Note: the PDK is modified. The flow below ran on IHP SG13G2 with a modified .lib file, in which the cells' delays, pin capacitances and power were randomly rescaled. The results are therefore not those of the original IHP SG13G2. The other PDK files (.lef, .gds, wire RC) are unchanged.

$ cat src/rtl/seq_framer_tx.sv
// seq_framer_tx
// Serial frame transmitter. An accepted WIDTH-bit word is sent as a frame:
// two flag bits (1,1), a separator (0), then the payload MSB first. A 0 is
// inserted after every payload 1. The 1,1 pattern therefore occurs only in
// the flag, and a receiver can find frame starts from it.
//
// Ports
//   clk        rising-edge clock
//   rst        synchronous, active-high reset
//   data_in    payload word, captured on acceptance
//   valid_in   data_in is valid
//   ready_out  block can accept a word (high only in IDLE)
//   out        serial bit stream, one bit per clk
//   busy       a frame is in progress
//   last       out carries the final bit of the frame
//   dbg_state  current FSM state encoding (IDLE=0 .. STUFF=5)
//
// Handshake: a word transfers on a rising edge where valid_in and ready_out
// are both 1. ready_out does not depend on valid_in. valid_in while busy is
// ignored and is not queued. The producer may change data_in freely after
// the transfer.
//
// All outputs decode registered state only. There is no combinational path
// from any input to any output.
module seq_framer_tx #(
  parameter int WIDTH = 8
) (
  input  logic             clk,
  input  logic             rst,
  input  logic [WIDTH-1:0] data_in,
  input  logic             valid_in,
  output logic             ready_out,
  output logic             out,
  output logic             busy,
  output logic             last,
  output logic [2:0]       dbg_state
);

  localparam int CW = (WIDTH > 2) ? $clog2(WIDTH) : 1;
  localparam logic [CW-1:0] LAST_IDX = CW'(WIDTH - 1);

  typedef enum logic [2:0] {
    IDLE  = 3'd0,
    FLAG1 = 3'd1,
    FLAG2 = 3'd2,
    SEP   = 3'd3,
    DATA  = 3'd4,
    STUFF = 3'd5
  } state_t;

  state_t            state_q;
  state_t            state_d;
  logic [WIDTH-1:0]  sreg;
  logic [CW-1:0]     cnt;   // index of the payload bit in flight
  logic              msb;
  logic              at_last;

  assign msb       = sreg[WIDTH-1];
  assign at_last   = (cnt == LAST_IDX);
  assign dbg_state = state_q;

  // State register
  always_ff @(posedge clk) begin
    if (rst) begin
      state_q <= IDLE;
    end else begin
      state_q <= state_d;
    end
  end

  // Next-state logic
  always_comb begin
    state_d = state_q;
    case (state_q)
      IDLE:    if (valid_in) state_d = FLAG1;
      FLAG1:   state_d = FLAG2;
      FLAG2:   state_d = SEP;
      SEP:     state_d = DATA;
      DATA: begin
        if (msb)          state_d = STUFF;
        else if (at_last) state_d = IDLE;
        else              state_d = DATA;
      end
      STUFF:   state_d = at_last ? IDLE : DATA;
      default: state_d = IDLE;
    endcase
  end

  // Shift register and bit counter. The counter advances only when a payload
  // bit is complete. That is at DATA exit on a 0, or at STUFF exit after a 1.
  // The counter holds at LAST_IDX, so it never passes WIDTH-1.
  always_ff @(posedge clk) begin
    if (rst) begin
      sreg <= '0;
      cnt  <= '0;
    end else begin
      case (state_q)
        IDLE: begin
          if (valid_in) sreg <= data_in;
        end
        SEP: begin
          cnt <= '0;
        end
        DATA: begin
          sreg <= {sreg[WIDTH-2:0], 1'b0};
          if (!msb && !at_last) cnt <= cnt + CW'(1);
        end
        STUFF: begin
          if (!at_last) cnt <= cnt + CW'(1);
        end
        default: begin
        end
      endcase
    end
  end

  // Output decode
  always_comb begin
    out       = 1'b0;
    ready_out = 1'b0;
    busy      = 1'b1;
    last      = 1'b0;
    case (state_q)
      IDLE: begin
        ready_out = 1'b1;
        busy      = 1'b0;
      end
      FLAG1, FLAG2: out = 1'b1;
      SEP:          out = 1'b0;
      DATA: begin
        out  = msb;
        last = at_last && !msb;
      end
      STUFF: begin
        out  = 1'b0;
        last = at_last;
      end
      default: begin
        ready_out = 1'b1;
        busy      = 1'b0;
      end
    endcase
  end

endmodule

$ cat config.mk
export PLATFORM = ihp-sg13g2
export DESIGN_NAME = seq_framer_tx
export DESIGN_NICKNAME = d
export VERILOG_FILES = /design/src/rtl/seq_framer_tx.sv
export SDC_FILE = /design/constraint.sdc
export NUM_CORES = 1
export LEC_CHECK = 0
export ABC_AREA = 1
export BUFFER_PORTS_ARGS = -buffer_cell sg13g2_buf_2
export CORE_AREA = 20 20 83 86
export DETAILED_ROUTE_END_ITERATION = 16
export DIE_AREA = 0 0 103 106
export GPL_TIMING_DRIVEN = 0
export HOLD_SLACK_MARGIN = 0.03
export LIB_FILES = /design/modified/sg13g2_stdcell_typ_1p20V_25C.lib
export REMOVE_ABC_BUFFERS = 1
export SLEW_MARGIN = 20
export SYNTH_ARGS = -nofsm -noshare
export SYNTH_HDL_FRONTEND = slang
export SYNTH_SLANG_ARGS = --single-unit
export TNS_END_PERCENT = 5
$ cat constraint.sdc
create_clock -name clk -period 1.5 [get_ports clk]
set_input_delay 0.15 -clock clk [delete_from_list [all_inputs] [get_ports clk]]
set_output_delay 0.15 -clock clk [all_outputs]
set_load 0.03 [all_outputs]
$ cat ihp-sg13g2_excerpts/config.mk
# Some lines of ihp-sg13g2/config.mk
# A value set with ?= is a default, which the design's own settings replace.
export DONT_USE_CELLS += \
sg13g2_lgcp_1 \
sg13g2_sighold \
sg13g2_slgcp_1 \
sg13g2_dfrbp_2
export IO_PLACER_V ?= Metal2
export IO_PLACER_H ?= Metal3
export CORE_MARGIN ?= 17.5
export PLACE_DENSITY ?= 0.65
export MIN_ROUTING_LAYER    ?= Metal2
export MAX_ROUTING_LAYER    ?= Metal5
$ cat ihp-sg13g2_excerpts/tech.lef
# Some lines of ihp-sg13g2/lef/sg13g2_tech.lef
LAYER Metal1
  TYPE ROUTING ;
  DIRECTION HORIZONTAL ;
  PITCH 0.42 ;
  WIDTH 0.16 ;
END Metal1
LAYER Metal2
  TYPE ROUTING ;
  DIRECTION VERTICAL ;
  PITCH 0.48 ;
  WIDTH 0.20 ;
END Metal2
LAYER Metal3
  TYPE ROUTING ;
  DIRECTION HORIZONTAL ;
  PITCH 0.42 ;
  WIDTH 0.20 ;
END Metal3
LAYER Metal4
  TYPE ROUTING ;
  DIRECTION VERTICAL ;
  PITCH 0.48 ;
  WIDTH 0.20 ;
END Metal4
LAYER Metal5
  TYPE ROUTING ;
  DIRECTION HORIZONTAL ;
  PITCH 0.42 ;
  WIDTH 0.20 ;
END Metal5
# Some lines of ihp-sg13g2/lef/sg13g2_stdcell.lef
SITE CoreSite
  CLASS CORE ;
  SIZE 0.48 BY 3.78 ;
END CoreSite
$ cat ihp-sg13g2_excerpts/setRC.tcl
# Some lines of ihp-sg13g2/setRC.tcl
# Resistance in kohm and capacitance in pF, per um of wire. Final timing uses extracted values instead.
set_layer_rc -layer Metal2 -resistance 2.53519E-03 -capacitance 1.69121E-04
set_layer_rc -layer Metal3 -resistance 1.54329E-03 -capacitance 1.82832E-04
set_layer_rc -layer Metal4 -resistance 6.31424E-04 -capacitance 1.66454E-04
set_layer_rc -layer Metal5 -resistance 6.84051E-04 -capacitance 8.57431E-05
set_wire_rc -signal -resistance 2.07259E-03 -capacitance 1.73072E-04
set_wire_rc -clock -resistance 2.48603E-03 -capacitance 1.44812E-04
$ cat ihp-sg13g2_excerpts/modified/cells.lib
/* modified .lib: these are not the original PDK's values */
/* Excerpt of the modified library that the flow read. Cells: for some kinds of gate, the type with
   the most total area after synthesis of run 1. Some cells of the worst setup path after synthesis
   of run 1 are included. Some of that path's arcs have their delay table, with only the index
   points near the path's slews and loads. Of an arc's conditions, only those that set its delay on
   the path are kept. Further tables are examples, with their first few index points only. Other
   cells, attributes and tables are omitted. */
/* /design/modified/sg13g2_stdcell_typ_1p20V_25C.lib (modified) */
library (sg13g2_stdcell_typ_1p20V_25C) {
  delay_model : table_lookup;
  capacitive_load_unit (1,pf);
  leakage_power_unit : "1pW";
  time_unit : "1ns";
  voltage_unit : "1V";
  nom_voltage : 1.2;
  power_lut_template (POWER_7x7ds1) {
    variable_1 : input_transition_time;
    variable_2 : total_output_net_capacitance;
  }
  lu_table_template (TIMING_DELAY_7x7ds1) {
    variable_1 : input_net_transition;
    variable_2 : total_output_net_capacitance;
  }
  power_lut_template (passive_POWER_7x1ds1) {
    variable_1 : input_transition_time;
  }
  cell (sg13g2_a21oi_1) {
    area : 9.072;
    cell_leakage_power : 80.1339;
    pin (Y) {
      direction : "output";
      function : "!((A1*A2)+B1)";
      max_capacitance : 0.3;
      timing () {
        related_pin : "B1";
        timing_sense : negative_unate;
        timing_type : combinational;
        when : "(A1 * !A2)";
        cell_rise (TIMING_DELAY_7x7ds1) {
          index_1 ("0.0186, 0.0966");
          index_2 ("0.001, 0.0234, 0.039");
          values ( \
            "0.049562, 0.199228, 0.300675", \
            "0.0800511, 0.238693, 0.340418" \
          );
        }
      }
    }
    pin (A1) {
      direction : "input";
      capacitance : 0.0036167;
      rise_capacitance : 0.0035831;
      fall_capacitance : 0.0036503;
    }
    pin (A2) {
      direction : "input";
      capacitance : 0.00365939;
      rise_capacitance : 0.00371498;
      fall_capacitance : 0.00360379;
    }
    pin (B1) {
      direction : "input";
      capacitance : 0.00345395;
      rise_capacitance : 0.00353856;
      fall_capacitance : 0.00336935;
    }
  }
  cell (sg13g2_buf_1) {
    area : 7.2576;
    cell_leakage_power : 49.6426;
    pin (X) {
      direction : "output";
      function : "A";
      max_capacitance : 0.3;
      timing () {
        related_pin : "A";
        timing_sense : positive_unate;
        timing_type : combinational;
        cell_rise (TIMING_DELAY_7x7ds1) {
          index_1 ("0.0186, 0.0966, 0.174");
          index_2 ("0.001, 0.0234");
          values ( \
            "0.05318, 0.123387", \
            "0.0887825, 0.159674", \
            "0.111053, 0.182734" \
          );
        }
      }
    }
    pin (A) {
      direction : "input";
      capacitance : 0.00224076;
      rise_capacitance : 0.0022698;
      fall_capacitance : 0.00221171;
    }
  }
  cell (sg13g2_dfrbpq_1) {
    area : 48.9888;
    cell_leakage_power : 469.675;
    pin (Q) {
      direction : "output";
      function : "IQ";
      max_capacitance : 0.3;
      timing () {
        related_pin : "CLK";
        timing_sense : non_unate;
        timing_type : rising_edge;
        cell_fall (TIMING_DELAY_7x7ds1) {
          index_1 ("0.0186, 0.0966, 0.174");
          index_2 ("0.039, 0.0648");
          values ( \
            "0.258355, 0.318911", \
            "0.298499, 0.359023", \
            "0.325228, 0.385733" \
          );
        }
      }
    }
    pin (CLK) {
      direction : "input";
      capacitance : 0.00390525;
      rise_capacitance : 0.00418678;
      fall_capacitance : 0.00357679;
      internal_power () {
        rise_power (passive_POWER_7x1ds1) {
          index_1 ("0.0186, 0.0966");
          values ( \
            "0.00695948, 0.00671611" \
          );
        }
      }
    }
    pin (D) {
      direction : "input";
      capacitance : 0.00200166;
      rise_capacitance : 0.00198744;
      fall_capacitance : 0.00201591;
    }
    pin (RESET_B) {
      direction : "input";
      capacitance : 0.00717219;
      rise_capacitance : 0.00718619;
      fall_capacitance : 0.00716052;
    }
    ff (IQ,IQN) {
      clear : "RESET_B'";
      clocked_on : "CLK";
      next_state : "D";
    }
  }
  cell (sg13g2_inv_1) {
    area : 5.4432;
    cell_leakage_power : 52.2927;
    pin (Y) {
      direction : "output";
      function : "!(A)";
      max_capacitance : 0.3;
      timing () {
        related_pin : "A";
        timing_sense : negative_unate;
        timing_type : combinational;
        cell_rise (TIMING_DELAY_7x7ds1) {
          index_1 ("0.0966, 0.174, 0.3294");
          index_2 ("0.001, 0.0234");
          values ( \
            "0.0537751, 0.171962", \
            "0.0667701, 0.217391", \
            "0.0829575, 0.287667" \
          );
        }
        cell_fall (TIMING_DELAY_7x7ds1) {
          index_1 ("0.3294, 0.6408, 1.263");
          index_2 ("0.0234, 0.039");
          values ( \
            "0.273834, 0.350943", \
            "0.375424, 0.479903", \
            "0.516286, 0.665736" \
          );
        }
      }
    }
    pin (A) {
      direction : "input";
      capacitance : 0.00381371;
      rise_capacitance : 0.00388254;
      fall_capacitance : 0.00374489;
    }
  }
  cell (sg13g2_nand2_1) {
    area : 7.2576;
    cell_leakage_power : 59.3093;
    pin (Y) {
      direction : "output";
      function : "!(A*B)";
      max_capacitance : 0.3;
      timing () {
        related_pin : "A";
        timing_sense : negative_unate;
        timing_type : combinational;
        cell_rise (TIMING_DELAY_7x7ds1) {
          index_1 ("0.0186, 0.0966, 0.174");
          index_2 ("0.001, 0.0234");
          values ( \
            "0.020219, 0.0773057", \
            "0.038898, 0.115267", \
            "0.0482196, 0.145344" \
          );
        }
      }
      internal_power () {
        related_pin : "B";
        rise_power (POWER_7x7ds1) {
          index_1 ("0.0186, 0.0966, 0.174");
          index_2 ("0.001, 0.0234");
          values ( \
            "0.00149616, 0.00160932", \
            "0.00137915, 0.00150491", \
            "0.00146838, 0.00145761" \
          );
        }
      }
    }
    pin (A) {
      direction : "input";
      capacitance : 0.00398258;
      rise_capacitance : 0.00404014;
      fall_capacitance : 0.00392502;
    }
    pin (B) {
      direction : "input";
      capacitance : 0.00410981;
      rise_capacitance : 0.00427252;
      fall_capacitance : 0.00394708;
    }
  }
  cell (sg13g2_nor2_1) {
    area : 7.2576;
    pin (Y) {
      direction : "output";
      function : "!(A+B)";
      max_capacitance : 0.3;
      timing () {
        related_pin : "B";
        timing_sense : negative_unate;
        timing_type : combinational;
        cell_fall (TIMING_DELAY_7x7ds1) {
          index_1 ("0.0966, 0.174, 0.3294");
          index_2 ("0.001, 0.0234");
          values ( \
            "0.037149, 0.103012", \
            "0.0469075, 0.132575", \
            "0.0592275, 0.176781" \
          );
        }
      }
    }
    pin (A) {
      direction : "input";
      capacitance : 0.0031319;
      rise_capacitance : 0.00310255;
      fall_capacitance : 0.00316126;
    }
    pin (B) {
      direction : "input";
      capacitance : 0.00300663;
      rise_capacitance : 0.00308255;
      fall_capacitance : 0.0029307;
    }
  }
  cell (sg13g2_nor3_1) {
    area : 9.072;
    cell_leakage_power : 72.2639;
    pin (Y) {
      direction : "output";
      function : "!(A+B+C)";
      max_capacitance : 0.3;
      internal_power () {
        related_pin : "C";
        rise_power (POWER_7x7ds1) {
          index_1 ("0.0186, 0.0966");
          index_2 ("0.001, 0.0234");
          values ( \
            "0.00186949, 0.00207513", \
            "0.00178453, 0.00194011" \
          );
        }
      }
    }
    pin (A) {
      direction : "input";
      capacitance : 0.00310131;
      rise_capacitance : 0.00305923;
      fall_capacitance : 0.00314337;
    }
    pin (B) {
      direction : "input";
      capacitance : 0.00311293;
      rise_capacitance : 0.00310303;
      fall_capacitance : 0.00312284;
    }
    pin (C) {
      direction : "input";
      capacitance : 0.00298572;
      rise_capacitance : 0.00306547;
      fall_capacitance : 0.00290598;
    }
  }
  cell (sg13g2_o21ai_1) {
    area : 9.072;
    cell_leakage_power : 86.1152;
    pin (Y) {
      direction : "output";
      function : "!((A1+A2)*B1)";
      max_capacitance : 0.3;
      timing () {
        related_pin : "A1";
        timing_sense : negative_unate;
        timing_type : combinational;
        cell_rise (TIMING_DELAY_7x7ds1) {
          index_1 ("0.0186, 0.0966");
          index_2 ("0.001, 0.0234");
          values ( \
            "0.098257, 0.328732", \
            "0.140162, 0.376367" \
          );
        }
      }
    }
    pin (A1) {
      direction : "input";
      capacitance : 0.00421444;
      rise_capacitance : 0.00433023;
      fall_capacitance : 0.00409865;
    }
    pin (A2) {
      direction : "input";
      capacitance : 0.00417575;
      rise_capacitance : 0.00440942;
      fall_capacitance : 0.00394207;
    }
    pin (B1) {
      direction : "input";
      capacitance : 0.00401204;
      rise_capacitance : 0.00412453;
      fall_capacitance : 0.00389955;
    }
  }
  cell (sg13g2_tiehi) {
    area : 7.2576;
    cell_leakage_power : 35.4203;
    pin (L_HI) {
      direction : "output";
      function : "1";
    }
  }
}
# results with the modified .lib
# The excerpt's cells in the synthesized netlist of run 1
# synth_cells_by_type
cell,count,total_area_um2
dfrbpq_1,14,685.8
nor3_1,20,181.4
nor2_1,21,152.4
nand2_1,10,72.6
inv_1,6,32.7
a21oi_1,3,27.2
o21ai_1,1,9.1
buf_1,1,7.3
tiehi,1,7.3
types not in the excerpt (4),24,219.5
total,101,1395.3

# Slew, load and delay along the worst setup path after synthesis of run 1
# OpenSTA, ideal clock, no wires.
# synth_launch
kind,flip-flop to output port
launch_clock_arrival_ns,0.0000
# synth_path_arcs
cell,arc,edges,in_slew_ns,fanout,output_load_pF,cell_delay_ns
dfrbpq_1,CLK->Q,rise->fall,0.0000,7,0.0521,0.2796
inv_1,A->Y,fall->rise,0.1740,5,0.0187,0.1859
nor2_1,B->Y,rise->fall,0.1488,4,0.0144,0.0911
a21oi_1,B1->Y,fall->rise,0.0761,2,0.0339,0.2966
inv_1,A->Y,rise->fall,0.3414,1,0.0300,0.3108
# synth_capture
t_arrival_ns,1.1640
required_time_ns,1.3500
setup_slack_ns,0.1860

# results with the modified .lib
==> summary.md, run 1 <==
| Metric | Value |
|---|---|
| # hold bufs at CTS | `0` |
| Mapped Cells | `101` |
| Post_cts resized | `0` |
| WHS | `0.169 ns` |
| Slew @ Worst Pin | `0.225 ns` |
| Post-route cell area | `1690 um^2` |
| Post-synth top flop | `dfrbpq_1` |
| Worst Path Class, Setup | `reg -> out` |
| Setup_tns | `0 ns` |
| Data arrival time of the critical path | `1.20 ns` |
| CTS tree | `built` |
| Synth warnings | `1` |
| Synth Cell Area | `1400 um^2` |
| Final max-slew violation count | `0` |
| Area leader, netlist | `dfrbpq_1` |
| Die X | `103 um` |
| GPL Wtd Cong | `0.519` |
| Status | `finished, final reports clean` |
| Area growth, synth to finish | `20.8%` |
| Residual DRC | `0` |
| Layout cell share with drive strength beyond 1 | `15.4%` |
| Placed cell areas | `1660 um^2` |
| Slowest CP cell | `dfrbpq_1` |
| Total CTS buffers | `3` |
| Power Dens Cells | `391 nW/um^2` |
| Per-cell routed wire length | `17.8 um` |
| Final Hold Viols | `0` |
| Rel. slew slack | `91.0%` |
| IO buf count | `17` |
| Top cell type's share of synthesized area | `49.2%` |
| Startpoint Class | `register` |
| Vias in the first global route | `696` |
| Final setup viols | `0` |
| Required @ worst endpoint | `1.35 ns` |
| Tmin final | `1.35 ns` |
| Peak supply drop | `2.70 mV` |
| Final core utilization | `44.7%` |
| N_diodes | `0` |
| RSZ-0062 raised after global routing | `false` |
| Crit-path cells | `inv_1, nor2_1, nand2_1, nor2b_1, buf_2` |
| Ranking of synthesized cells by area | `dfrbpq_1, nor3_1, nor2b_1, nor2_1, nand2_1` |
| DIE AREA | `10,900 um^2` |
| Pre-antenna DRT Iters | `4` |
| Pins over their fanout limit | `0` |
| DR vias/cell | `5.23` |
| Largest net degree at the start of global routing | `9` |
| Post-synth cell types | `13` |
| CP Capture Type | `output port` |
| Largest stage delay, worst path | `0.30 ns` |
| Tcrit/Tclk final | `90.2%` |
| Total GRT Usage | `3.25%` |
| Layout Skew | `0.00265 ns` |
| # IOs | `18` |
| Routed wire length | `2.42 mm` |
| Clock Pin Slew Worst Setup and Hold Paths | `0.10 ns` |
| Worst-Skew Late Latency | `0.20 ns` |
| Lkg Pwr | `81.4 nW` |
| Pre-CTS setup slack | `0.308 ns` |
| Antenna viol nets, final | `0` |
| HP Class | `in -> reg` |
| Buffer count from post-CTS setup fixing | `0` |
| Root Buffer | `buf_2` |
| Syn Area/Cell | `13.8 um^2` |
| Clock buffer depth | `2` |
| Synth cell count leaders | `nor2_1, nor3_1, nor2b_1, dfrbpq_1, nand2_1` |
| Critical Path Fanout Max | `7` |
| Initial antenna violation count | `0` |
| First-pass GRT wire length | `3.94 mm` |
| Max cap viols | `0` |
| Top-count cell post-synth | `nor2_1` |
| FP Rows | `16` |
| Initial core utilization | `37.0%` |
| Fin worst setup slack | `0.147 ns` |
| Core Box Area | `3770 um^2` |
| CTS sink cnt | `14` |
| Grt ovf | `0` |
| Iter 0 DRT Violations | `53` |
| Tap Cells | `0` |
| H-tree depth | `1` |
| Seq/Total Area, Yosys | `49.2%` |
| Die Span Y | `106 um` |
| Synthesized flop and latch total | `14` |
| F_max | `739 MHz` |
| Net count, final | `149` |
| Vias | `711` |
| Hpwl dp | `1.92 mm` |
[worst paths after layout]
| kind | startpoint | end | slack, ns | depth (start not counted) |
|---|---|---|---|---|
| min reg2reg | cnt[2] | cnt[2] | 0.32 | 2 |
| max | dbg_state[2] | last | 0.15 | 5 |
| max reg2reg | dbg_state[1] | sreg[6] | 0.29 | 6 |
| min | data_in[0] | sreg[0] | 0.17 | 4 |
[stage by stage]
step,power [mW],instances
floorplan,0.492,113
global placement,0.544,130
detailed placement,0.548,133
CTS,0.667,136
global route,0.699,136
finish,0.659,136
[layout make-up]
type                    count  area [um^2]
tie cells                  14          102
multi-input cells          78          651
repair buffers             20          176
flip-flops and latches     14          686
fillers                   270         2090
clock buffers               3         27.2
inverters                   7         43.5
[power by group]
group          internal, mW  switching (mW)
sequential            0.348          0.0183
clock                0.0291          0.0919
combinational        0.0489           0.123
total                 0.426           0.233
[sequential cells by signal, indices dropped and copies added (netlist names)]
| name | flops |
|---|---|
| sreg | 8 |
| cnt | 3 |
| dbg_state | 3 |
[kinds of logic (layout without fill, tap and decap cells)]
family / count (synthesis) / count (layout) / synth area share [%]
buffers and inverters: 8 / 30 / 3.64
AO/OA/AOI/OAI: 4 / 4 / 2.60
other: 1 / 14 / 0.520
flip-flops: 14 / 14 / 49.2
AND/OR/NAND/NOR: 74 / 74 / 44.1
[routing by layer]
metal / wire, um / vias to the layer above / global-route usage [%]
Metal1: - / 394 / -
Metal2: 1210 / 313 / 7.72
Metal3: 1200 / 4 / 5.56
Metal4: 12 / 0 / 0
Metal5: 0 / - / 0
[worst max-delay path: cells and delay by family, from the launching register on]
| kind | cells | cell delay, ns |
|---|---|---|
| AND/OR/NAND/NOR | 3 | 0.39 |
| flip-flops | 1 | 0.30 |
| buffers and inverters | 2 | 0.32 |
[cells in the final DEF, fill, tap and decap left out]
| cell type | instances |
|---|---|
| nor2_1 | 21 |
| nor3_1 | 20 |
| buf_2 | 20 |
| nor2b_1 | 18 |
| dfrbpq_1 | 14 |
| tiehi | 14 |
| nand2_1 | 10 |
| inv_1 | 6 |
| a21oi_1 | 3 |
| nand3_1 | 3 |
| buf_1 | 3 |
| nand2b_1 | 2 |
| o21ai_1 | 1 |
| inv_4 | 1 |
Power figures use the tool's default switching activity.
==> inputs of run 2 (changes only) <==
ABC_AREA = unset   (was 1)
# results with the modified .lib
==> run 2 against run 1 <==
Net effect:
- synthesized cell count shrank 11%
- non-clock buffer count up 6
- sequential power decreased by 3%
- count of clock-buffer cells in the layout stayed put
- cell count down 5.9%
- combinational power decreased by 2%
- critical path type is now reg -> reg
==> summary.md, run 2 <==
| Metric | Value |
|---|---|
| Status | `finished, final reports clean` |
| Commonest non-fill, non-tap cells in the layout | `buf_2, dfrbpq_1, tiehi, inv_1, a221oi_1` |
| Gate power share | `25.9% (about the same)` |
| Iter 0 DRT Violations | `41 (-23%)` |
| Metal3 Routed Length | `1.10 mm (-7.9%)` |
| # IOs | `18 (unchanged)` |
| Antenna viol nets, final | `0 (unchanged)` |
| Synth warnings | `1 (unchanged)` |
| Hold Startpoint | `data_in[0]` |
| Lkg Pwr | `81.1 nW (-0.40%)` |
| Largest net degree at the start of global routing | `9 (unchanged)` |
| Total CTS buffers | `3 (unchanged)` |
| Number of flip-flops in the largest register | `8 (unchanged)` |
| Slew @ Worst Pin | `0.228 ns (+0.00271 ns)` |
| Critical Path Fanout Max | `8 (+1)` |
| Clock Pin Slew Worst Setup and Hold Paths | `0.11 ns (about the same)` |
| Root Buffer | `buf_2` |
| Metal4 wire len | `115 um (+860%)` |
| Synth Cell Area | `1480 um^2 (+5.7%)` |
| Internal power | `0.421 mW (-1.2%)` |
| Vias in the first global route | `761 (+9.3%)` |
| Die Span Y | `106 um (unchanged)` |
| Worst R2R Setup Slack | `0.18 ns (-0.11 ns)` |
| Area leader, netlist | `dfrbpq_1` |
| Syn Area/Cell | `16.4 um^2 (+19%)` |
| Worst-Skew Late Latency | `0.21 ns (about the same)` |
| Initial core utilization | `39.1% (+2.1 points)` |
| Die X | `103 um (unchanged)` |
| Synthesized flop and latch total | `14 (unchanged)` |
| Power Dens Cells | `367 nW/um^2 (-6.1%)` |
| Post-route Metal2 wirelength | `1.55 mm (+28%)` |
| CTS sink cnt | `14 (unchanged)` |
| RSZ-0062 raised after global routing | `false` |
| Compound-Gate Fraction of Synth Area | `17.8% (+15 points)` |
| Sw power | `0.229 mW (-1.8%)` |
| Startpoint Class | `register` |
| Simple-gate share of the synthesized area | `19.1% (-25 points)` |
| Peak supply drop | `1.60 mV (-41%)` |
| Tap Cells | `0 (unchanged)` |
| Top reg by flops | `sreg` |
| Filler Cell Count | `245 (-9.3%)` |
| Synth cell count leaders | `dfrbpq_1, inv_1, a221oi_1, nor2b_1, mux2_1` |
| R2r worst-path depth | `5 (-1)` |
| Switching part of the total power | `35.2% (-0.14 points)` |
| Final setup viols | `0 (unchanged)` |
| Most common cell after layout, fill and taps aside | `buf_2` |
| DIE AREA | `10,900 um^2 (unchanged)` |
| Total GRT Usage | `3.81% (+0.57 points)` |
| First-pass GRT wire length | `4.54 mm (+15%)` |
| Data arrival time of the critical path | `1.38 ns (+0.18 ns)` |
| IO buf count | `17 (unchanged)` |
| Main combinational cell family by area after synthesis | `simple AND/OR/NAND/NOR gates` |
| Hold EP | `sreg[0]` |
| Multiplexer area fraction after synthesis | `7.38% (+7.4 points)` |
| Post-synth cell types | `26 (+13)` |
| Max cap viols | `0 (unchanged)` |
| Layout Skew | `0.00798 ns (+0.00534 ns)` |
| Residual DRC | `0 (unchanged)` |
| HP Class | `in -> reg` |
| Final max-slew violation count | `0 (unchanged)` |
| DR vias/cell | `5.62 (+7.4%)` |
| Tmin final | `1.32 ns (-0.0296 ns)` |
| Initial antenna violation count | `0 (unchanged)` |
| Layout cell share with drive strength beyond 1 | `18.8% (+3.3 points)` |
| FP Rows | `16 (unchanged)` |
| Placed cell areas | `1740 um^2 (+4.9%)` |
| H-tree depth | `1 (unchanged)` |
| Clock buffer depth | `2 (unchanged)` |
| Net count, final | `141 (-5.4%)` |
| CTS tree | `built` |
| Ranking of synthesized cells by area | `dfrbpq_1, a221oi_1, mux2_1, nor2b_1, inv_1` |
| Grt ovf | `0 (unchanged)` |
| Top-count cell post-synth | `dfrbpq_1` |
| Top cell type's share of synthesized area | `46.5% (-2.7 points)` |
| Area growth, synth to finish | `19.9%` |
| Hpwl dp | `2.14 mm (+12%)` |
| Core Box Area | `3770 um^2 (unchanged)` |
| Vias | `719 (+1.1%)` |
| Seq pwr share | `54.9% (-0.7 points)` |
| Per-cell routed wire length | `21.6 um (+21%)` |
| Required @ worst endpoint | `1.55 ns (+0.20 ns)` |
| Post-route cell area | `1770 um^2 (+5.0%)` |
| Worst Path Class, Setup | `reg -> reg` |
| Post-synth top flop | `dfrbpq_1` |
| Setup_tns | `0 ns (unchanged)` |
| N_diodes | `0 (unchanged)` |
| Final Hold Viols | `0 (unchanged)` |
| Reg-to-reg critical path endpoint | `sreg[6]` |
| Pre-antenna DRT Iters | `4 (unchanged)` |
| Crit path launch | `dbg_state[1]` |
| Pins over their fanout limit | `0 (unchanged)` |
| CP Capture Type | `register` |
| GPL Wtd Cong | `0.494 (-4.9%)` |
| XOR/XNOR Fraction of Synth Area | `0.984% (+0.98 points)` |
| Routed wire length | `2.77 mm (+14%)` |
| Rel. slew slack | `90.9% (-0.11 points)` |
| Tcrit/Tclk final | `88.2% (-2.0 points)` |
| Hold Crit Depth | `3 (-1)` |
| Seq/Total Area, Yosys | `46.5% (-2.7 points)` |
| Mapped Cells | `90 (-11%)` |
| R2R Path Start | `dbg_state[1]` |
| Clock power frac | `19.2% (+0.8 points)` |
| F_max | `755 MHz (+2.2%)` |
-- run 2: changes by cell type after synthesis, moves of 3 or more --
cell,before,now
o21ai_1,1,4
a21o_1,0,3
nor2_1,21,3
inv_1,6,10
nor2b_1,18,8
a221oi_1,0,9
nand2_1,10,3
nand2b_1,2,5
nor3_1,20,3
mux2_1,0,6
-- run 2: final cells by class --
class / instances / area, um^2 / share of cell area (%)
flip-flops and latches: 14 / 686 / 38.8
multi-input cells: 60 / 668 / 37.7
repair buffers: 26 / 221 / 12.5
tie cells: 14 / 102 / 5.74
inverters: 11 / 65.3 / 3.69
clock buffers: 3 / 27.2 / 1.54
-- run 2: power groups by stage --
| stage | Combinational, mW | Sequential (mW) | Clock, mW |
|---|---|---|---|
| floorplan | 0.0969 | 0.379 | 0 |
| detailed placement | 0.170 | 0.366 | 0 |
| global route | 0.191 | 0.359 | 0.141 |
| finish | 0.168 | 0.356 | 0.125 |
| CTS | 0.170 | 0.356 | 0.128 |
| global placement | 0.147 | 0.376 | 0 |
-- run 2: worst max path at each step --
stage               depth (start not counted)  slack [ns]      end
floorplan                                   3        0.37  sreg[3]
global placement                            3        0.36  sreg[3]
detailed placement                          5        0.13  sreg[6]
CTS                                         5        0.09  sreg[6]
global route                                5        0.03  sreg[1]
finish                                      5        0.18  sreg[6]
-- run 2: what timing repair did --
item,CTS,global route
endpoints found under the setup margin,0,1
resized for setup,0,1
hold buffers,0,0
setup buffers,0,0
-- run 2: metrics by stage --
stage / hold WS [ns] / total power, mW / util, % / std cells / setup slack [ns]
6_report: 0.134 / 0.649 / 46.9 / 128 / 0.176
5_1_grt: 0.137 / 0.691 / 46.9 / 128 / 0.0294
4_1_cts: 0.138 / 0.654 / 46.8 / 128 / 0.0902
3_5_place_dp: 0.353 / 0.535 / 46.1 / 125 / 0.130
3_3_place_gp: 0.350 / 0.523 / 44.4 / 116 / 0.356
2_1_floorplan: 0.208 / 0.475 / - / 99 / 0.370
-- run 2: cell families after synthesis --
logic type | Yosys count
AO/OA/AOI/OAI | 22
XOR/XNOR | 1
buffers and inverters | 15
flip-flops | 14
multiplexers | 6
other | 1
AND/OR/NAND/NOR | 31
-- run 2: layer usage --
layer / vias to the layer above / part of all wire, % / track usage, %
Metal5: - / 0 / 0
Metal4: 0 / 4.2 / 0
Metal3: 19 / 40 / 5.56
Metal2: 310 / 56 / 10.4
Metal1: 390 / - / -
-- run 2: worst max-delay path, cell delays in order, from the launching register on --
cell	delay, ns
dfrbpq_1	0.22
buf_1	0.16
nor2_2	0.08
buf_1	0.22
nand2b_1	0.26
a221oi_1	0.23
==> inputs of run 3 (changes only) <==
BUFFER_PORTS_ARGS = unset   (was -buffer_cell sg13g2_buf_2)
DONT_BUFFER_PORTS = 1   (was unset)
# results with the modified .lib
==> run 3 against run 2 <==
Net effect:
- count of clock-buffer cells in the layout unchanged
- worst hold slack worse by 0.076 ns
- sequential share of layout area up 2.2 points
- first-iteration DRC count up 4.9%
- clock power about the same
- utilization down 2.4 points
- total power down 1.7%
- routed wire length down 0.47%
- combinational power down 8%
- sequential power up 1%
- sequential cell count unchanged
- highest routed layer unchanged
==> summary.md, run 3 (synthesis results as in run 2) <==
| Metric | Value |
|---|---|
| Slew @ Worst Pin | `0.506 ns (+0.278 ns)` |
| Startpoint Class | `register` |
| HP Class | `in -> reg` |
| Peak supply drop | `2.45 mV (+53%)` |
| Final std cells w/o fill | `114 (-11%)` |
| Critical Path Fanout Max | `8 (unchanged)` |
| DR vias/cell | `6.11 (+8.8%)` |
| Final Hold Viols | `0 (unchanged)` |
| Vias | `697 (-3.1%)` |
| Switching part of the total power | `35.0% (-0.24 points)` |
| First-pass GRT wire length | `4.26 mm (-6.0%)` |
| Sw power | `0.223 mW (-2.4%)` |
| Clock Pin Slew Worst Setup and Hold Paths | `0.12 ns (about the same)` |
| Slowest CP cell | `dfrbpq_1` |
| Pre-CTS setup slack | `-0.0591 ns (-0.189 ns)` |
| Internal power | `0.415 mW (-1.4%)` |
| Crit-path cells | `buf_2, buf_2, nor2b_2, nand3_1, nor2_2` |
| Seq pwr share | `56.4% (+1.5 points)` |
| Routed wire length | `2.76 mm (-0.47%)` |
| Final max-slew violation count | `0 (unchanged)` |
| Worst-Skew Late Latency | `0.21 ns (about the same)` |
| Total CTS buffers | `3 (unchanged)` |
| CTS tree | `built` |
| N_diodes | `0 (unchanged)` |
| Commonest non-fill, non-tap cells in the layout | `tiehi, dfrbpq_1, inv_1, a221oi_1, nor2b_1` |
| Clock power frac | `19.5% (+0.3 points)` |
| Layout Skew | `0.0187 ns (+0.0108 ns)` |
| Clock buffer depth | `2 (unchanged)` |
| Antenna viol nets, final | `0 (unchanged)` |
| Fin worst setup slack | `0.0851 ns (-0.0913 ns)` |
| FP Rows | `16 (unchanged)` |
| F_max | `707 MHz (-6.5%)` |
| Grt ovf | `0 (unchanged)` |
| Pre-antenna DRT Iters | `4 (unchanged)` |
| Inst Count DP | `105 (-16%)` |
| GPL Wtd Cong | `0.493 (-0.14%)` |
| Hpwl dp | `2.01 mm (-6.0%)` |
| Root Buffer | `buf_2` |
| Largest net degree at the start of global routing | `12 (+3)` |
| Final setup viols | `0 (unchanged)` |
| Cell mode on critical path | `buf_2` |
| Post-route Metal2 wirelength | `1.62 mm (+4.4%)` |
| # IOs | `18 (unchanged)` |
| Vias in the first global route | `671 (-12%)` |
| Worst Path Class, Setup | `reg -> out` |
| Per-cell routed wire length | `24.2 um (+12%)` |
| Largest stage delay, worst path | `0.23 ns (-0.03 ns)` |
| Pins over their fanout limit | `0 (unchanged)` |
| Required @ worst endpoint | `1.35 ns (-0.20 ns)` |
| Residual DRC | `0 (unchanged)` |
| Die X | `103 um (unchanged)` |
| Tmin final | `1.41 ns (+0.0913 ns)` |
| Filler Cell Count | `241 (-1.6%)` |
| Initial antenna violation count | `0 (unchanged)` |
| Layout cell share with drive strength beyond 1 | `11.4% (-7.3 points)` |
| Area growth, synth to finish | `13.8%` |
| Total GRT Usage | `3.68% (-0.13 points)` |
| Tap Cells | `0 (unchanged)` |
| Iter 0 DRT Violations | `43 (+4.9%)` |
| Status | `finished, final reports clean` |
| Metal3 Routed Length | `1.09 mm (-1.3%)` |
| Most common cell after layout, fill and taps aside | `tiehi` |
| CP Capture Type | `output port` |
| Core Box Area | `3770 um^2 (unchanged)` |
| Die Span Y | `106 um (unchanged)` |
| Power Dens Cells | `380 nW/um^2 (+3.6%)` |
| Rel. slew slack | `79.8% (-11 points)` |
| Lkg Pwr | `85.4 nW (+5.3%)` |
| H-tree depth | `1 (unchanged)` |
| Tcrit/Tclk final | `94.3% (+6.1 points)` |
| Net count, final | `127 (-9.9%)` |
| Data arrival time of the critical path | `1.26 ns (-0.12 ns)` |
| Max cap viols | `0 (unchanged)` |
| Metal4 wire len | `47 um (-59%)` |
| Number of flip-flops in the largest register | `8 (unchanged)` |
| CTS sink cnt | `14 (unchanged)` |
| DIE AREA | `10,900 um^2 (unchanged)` |
| Gate power share | `24.1% (-1.8 points)` |
| Top reg by flops | `sreg` |
| IO buf count | `0 (-17)` |
| Initial core utilization | `39.1% (unchanged)` |
==> run 3: cell count changes in the layout (fill, tap and decap cells not counted), sizes merged <==
cell,before,now
dlygate4sd3,0,1
buf,29,14
==> run 3: power groups by stage <==
stage	sequential, mW	clock (mW)	combinational, mW
finish	0.360	0.124	0.154
CTS	0.360	0.128	0.147
detailed placement	0.369	0	0.139
global placement	0.385	0	0.112
floorplan	0.379	0	0.0969
global route	0.362	0.143	0.170
==> run 3: what timing repair did <==
item | 4_1_cts | 5_1_grt
pin swaps | 1 | 1
hold buffers | 1 | 0
setup buffers | 0 | 4
setup endpoints to repair | 10 | 2
resized for setup | 8 | 2
hold endpoints to repair | 11 | 0
==> run 3: worst max-delay path: cells and delay by family, from the launching register on <==
kind                   cells  cell delay, ns
buffers and inverters      2            0.34
flip-flops                 1            0.23
AND/OR/NAND/NOR            3            0.48
==> run 3: metrics by stage <==
stage	hold WS, ns	area [um^2]	total power, mW	setup TNS (ns)	utilization (%)
floorplan	0.208	1520	0.475	0	-
global placement	0.219	1520	0.498	0	40.3
detailed placement	0.221	1560	0.507	-0.199	41.4
CTS	0.0615	1630	0.635	0	43.2
global route	0.0645	1680	0.675	-0.00861	44.5
finish	0.0577	1680	0.638	0	44.5
==> run 3: layout make-up <==
class	instances	area, um^2	area share (%)
timing repair buffer	12	125	7.46
inverter	11	65.3	3.89
tie	14	102	6.05
multi-input combinational	60	671	40.0
clock buffer	3	27.2	1.62
sequential	14	688	41.0
==> run 3: worst paths after layout <==
kind / slack, ns / to / cells after the start / startpoint
worst max register to register: 0.11 / sreg[3] / 6 / dbg_state[2]
worst min-delay path: 0.06 / sreg[0] / 2 / data_in[0]
worst max-delay path: 0.09 / last / 5 / dbg_state[2]
worst min register to register: 0.39 / cnt[2] / 2 / cnt[2]
==> run 3: metal layers <==
layer / track usage, % / part of all wire (%) / vias to the layer above
Metal5: 0 / 0 / -
Metal4: 0 / 1.7 / 0
Metal3: 4.90 / 39 / 18
Metal2: 10.7 / 59 / 314
Metal1: - / - / 365
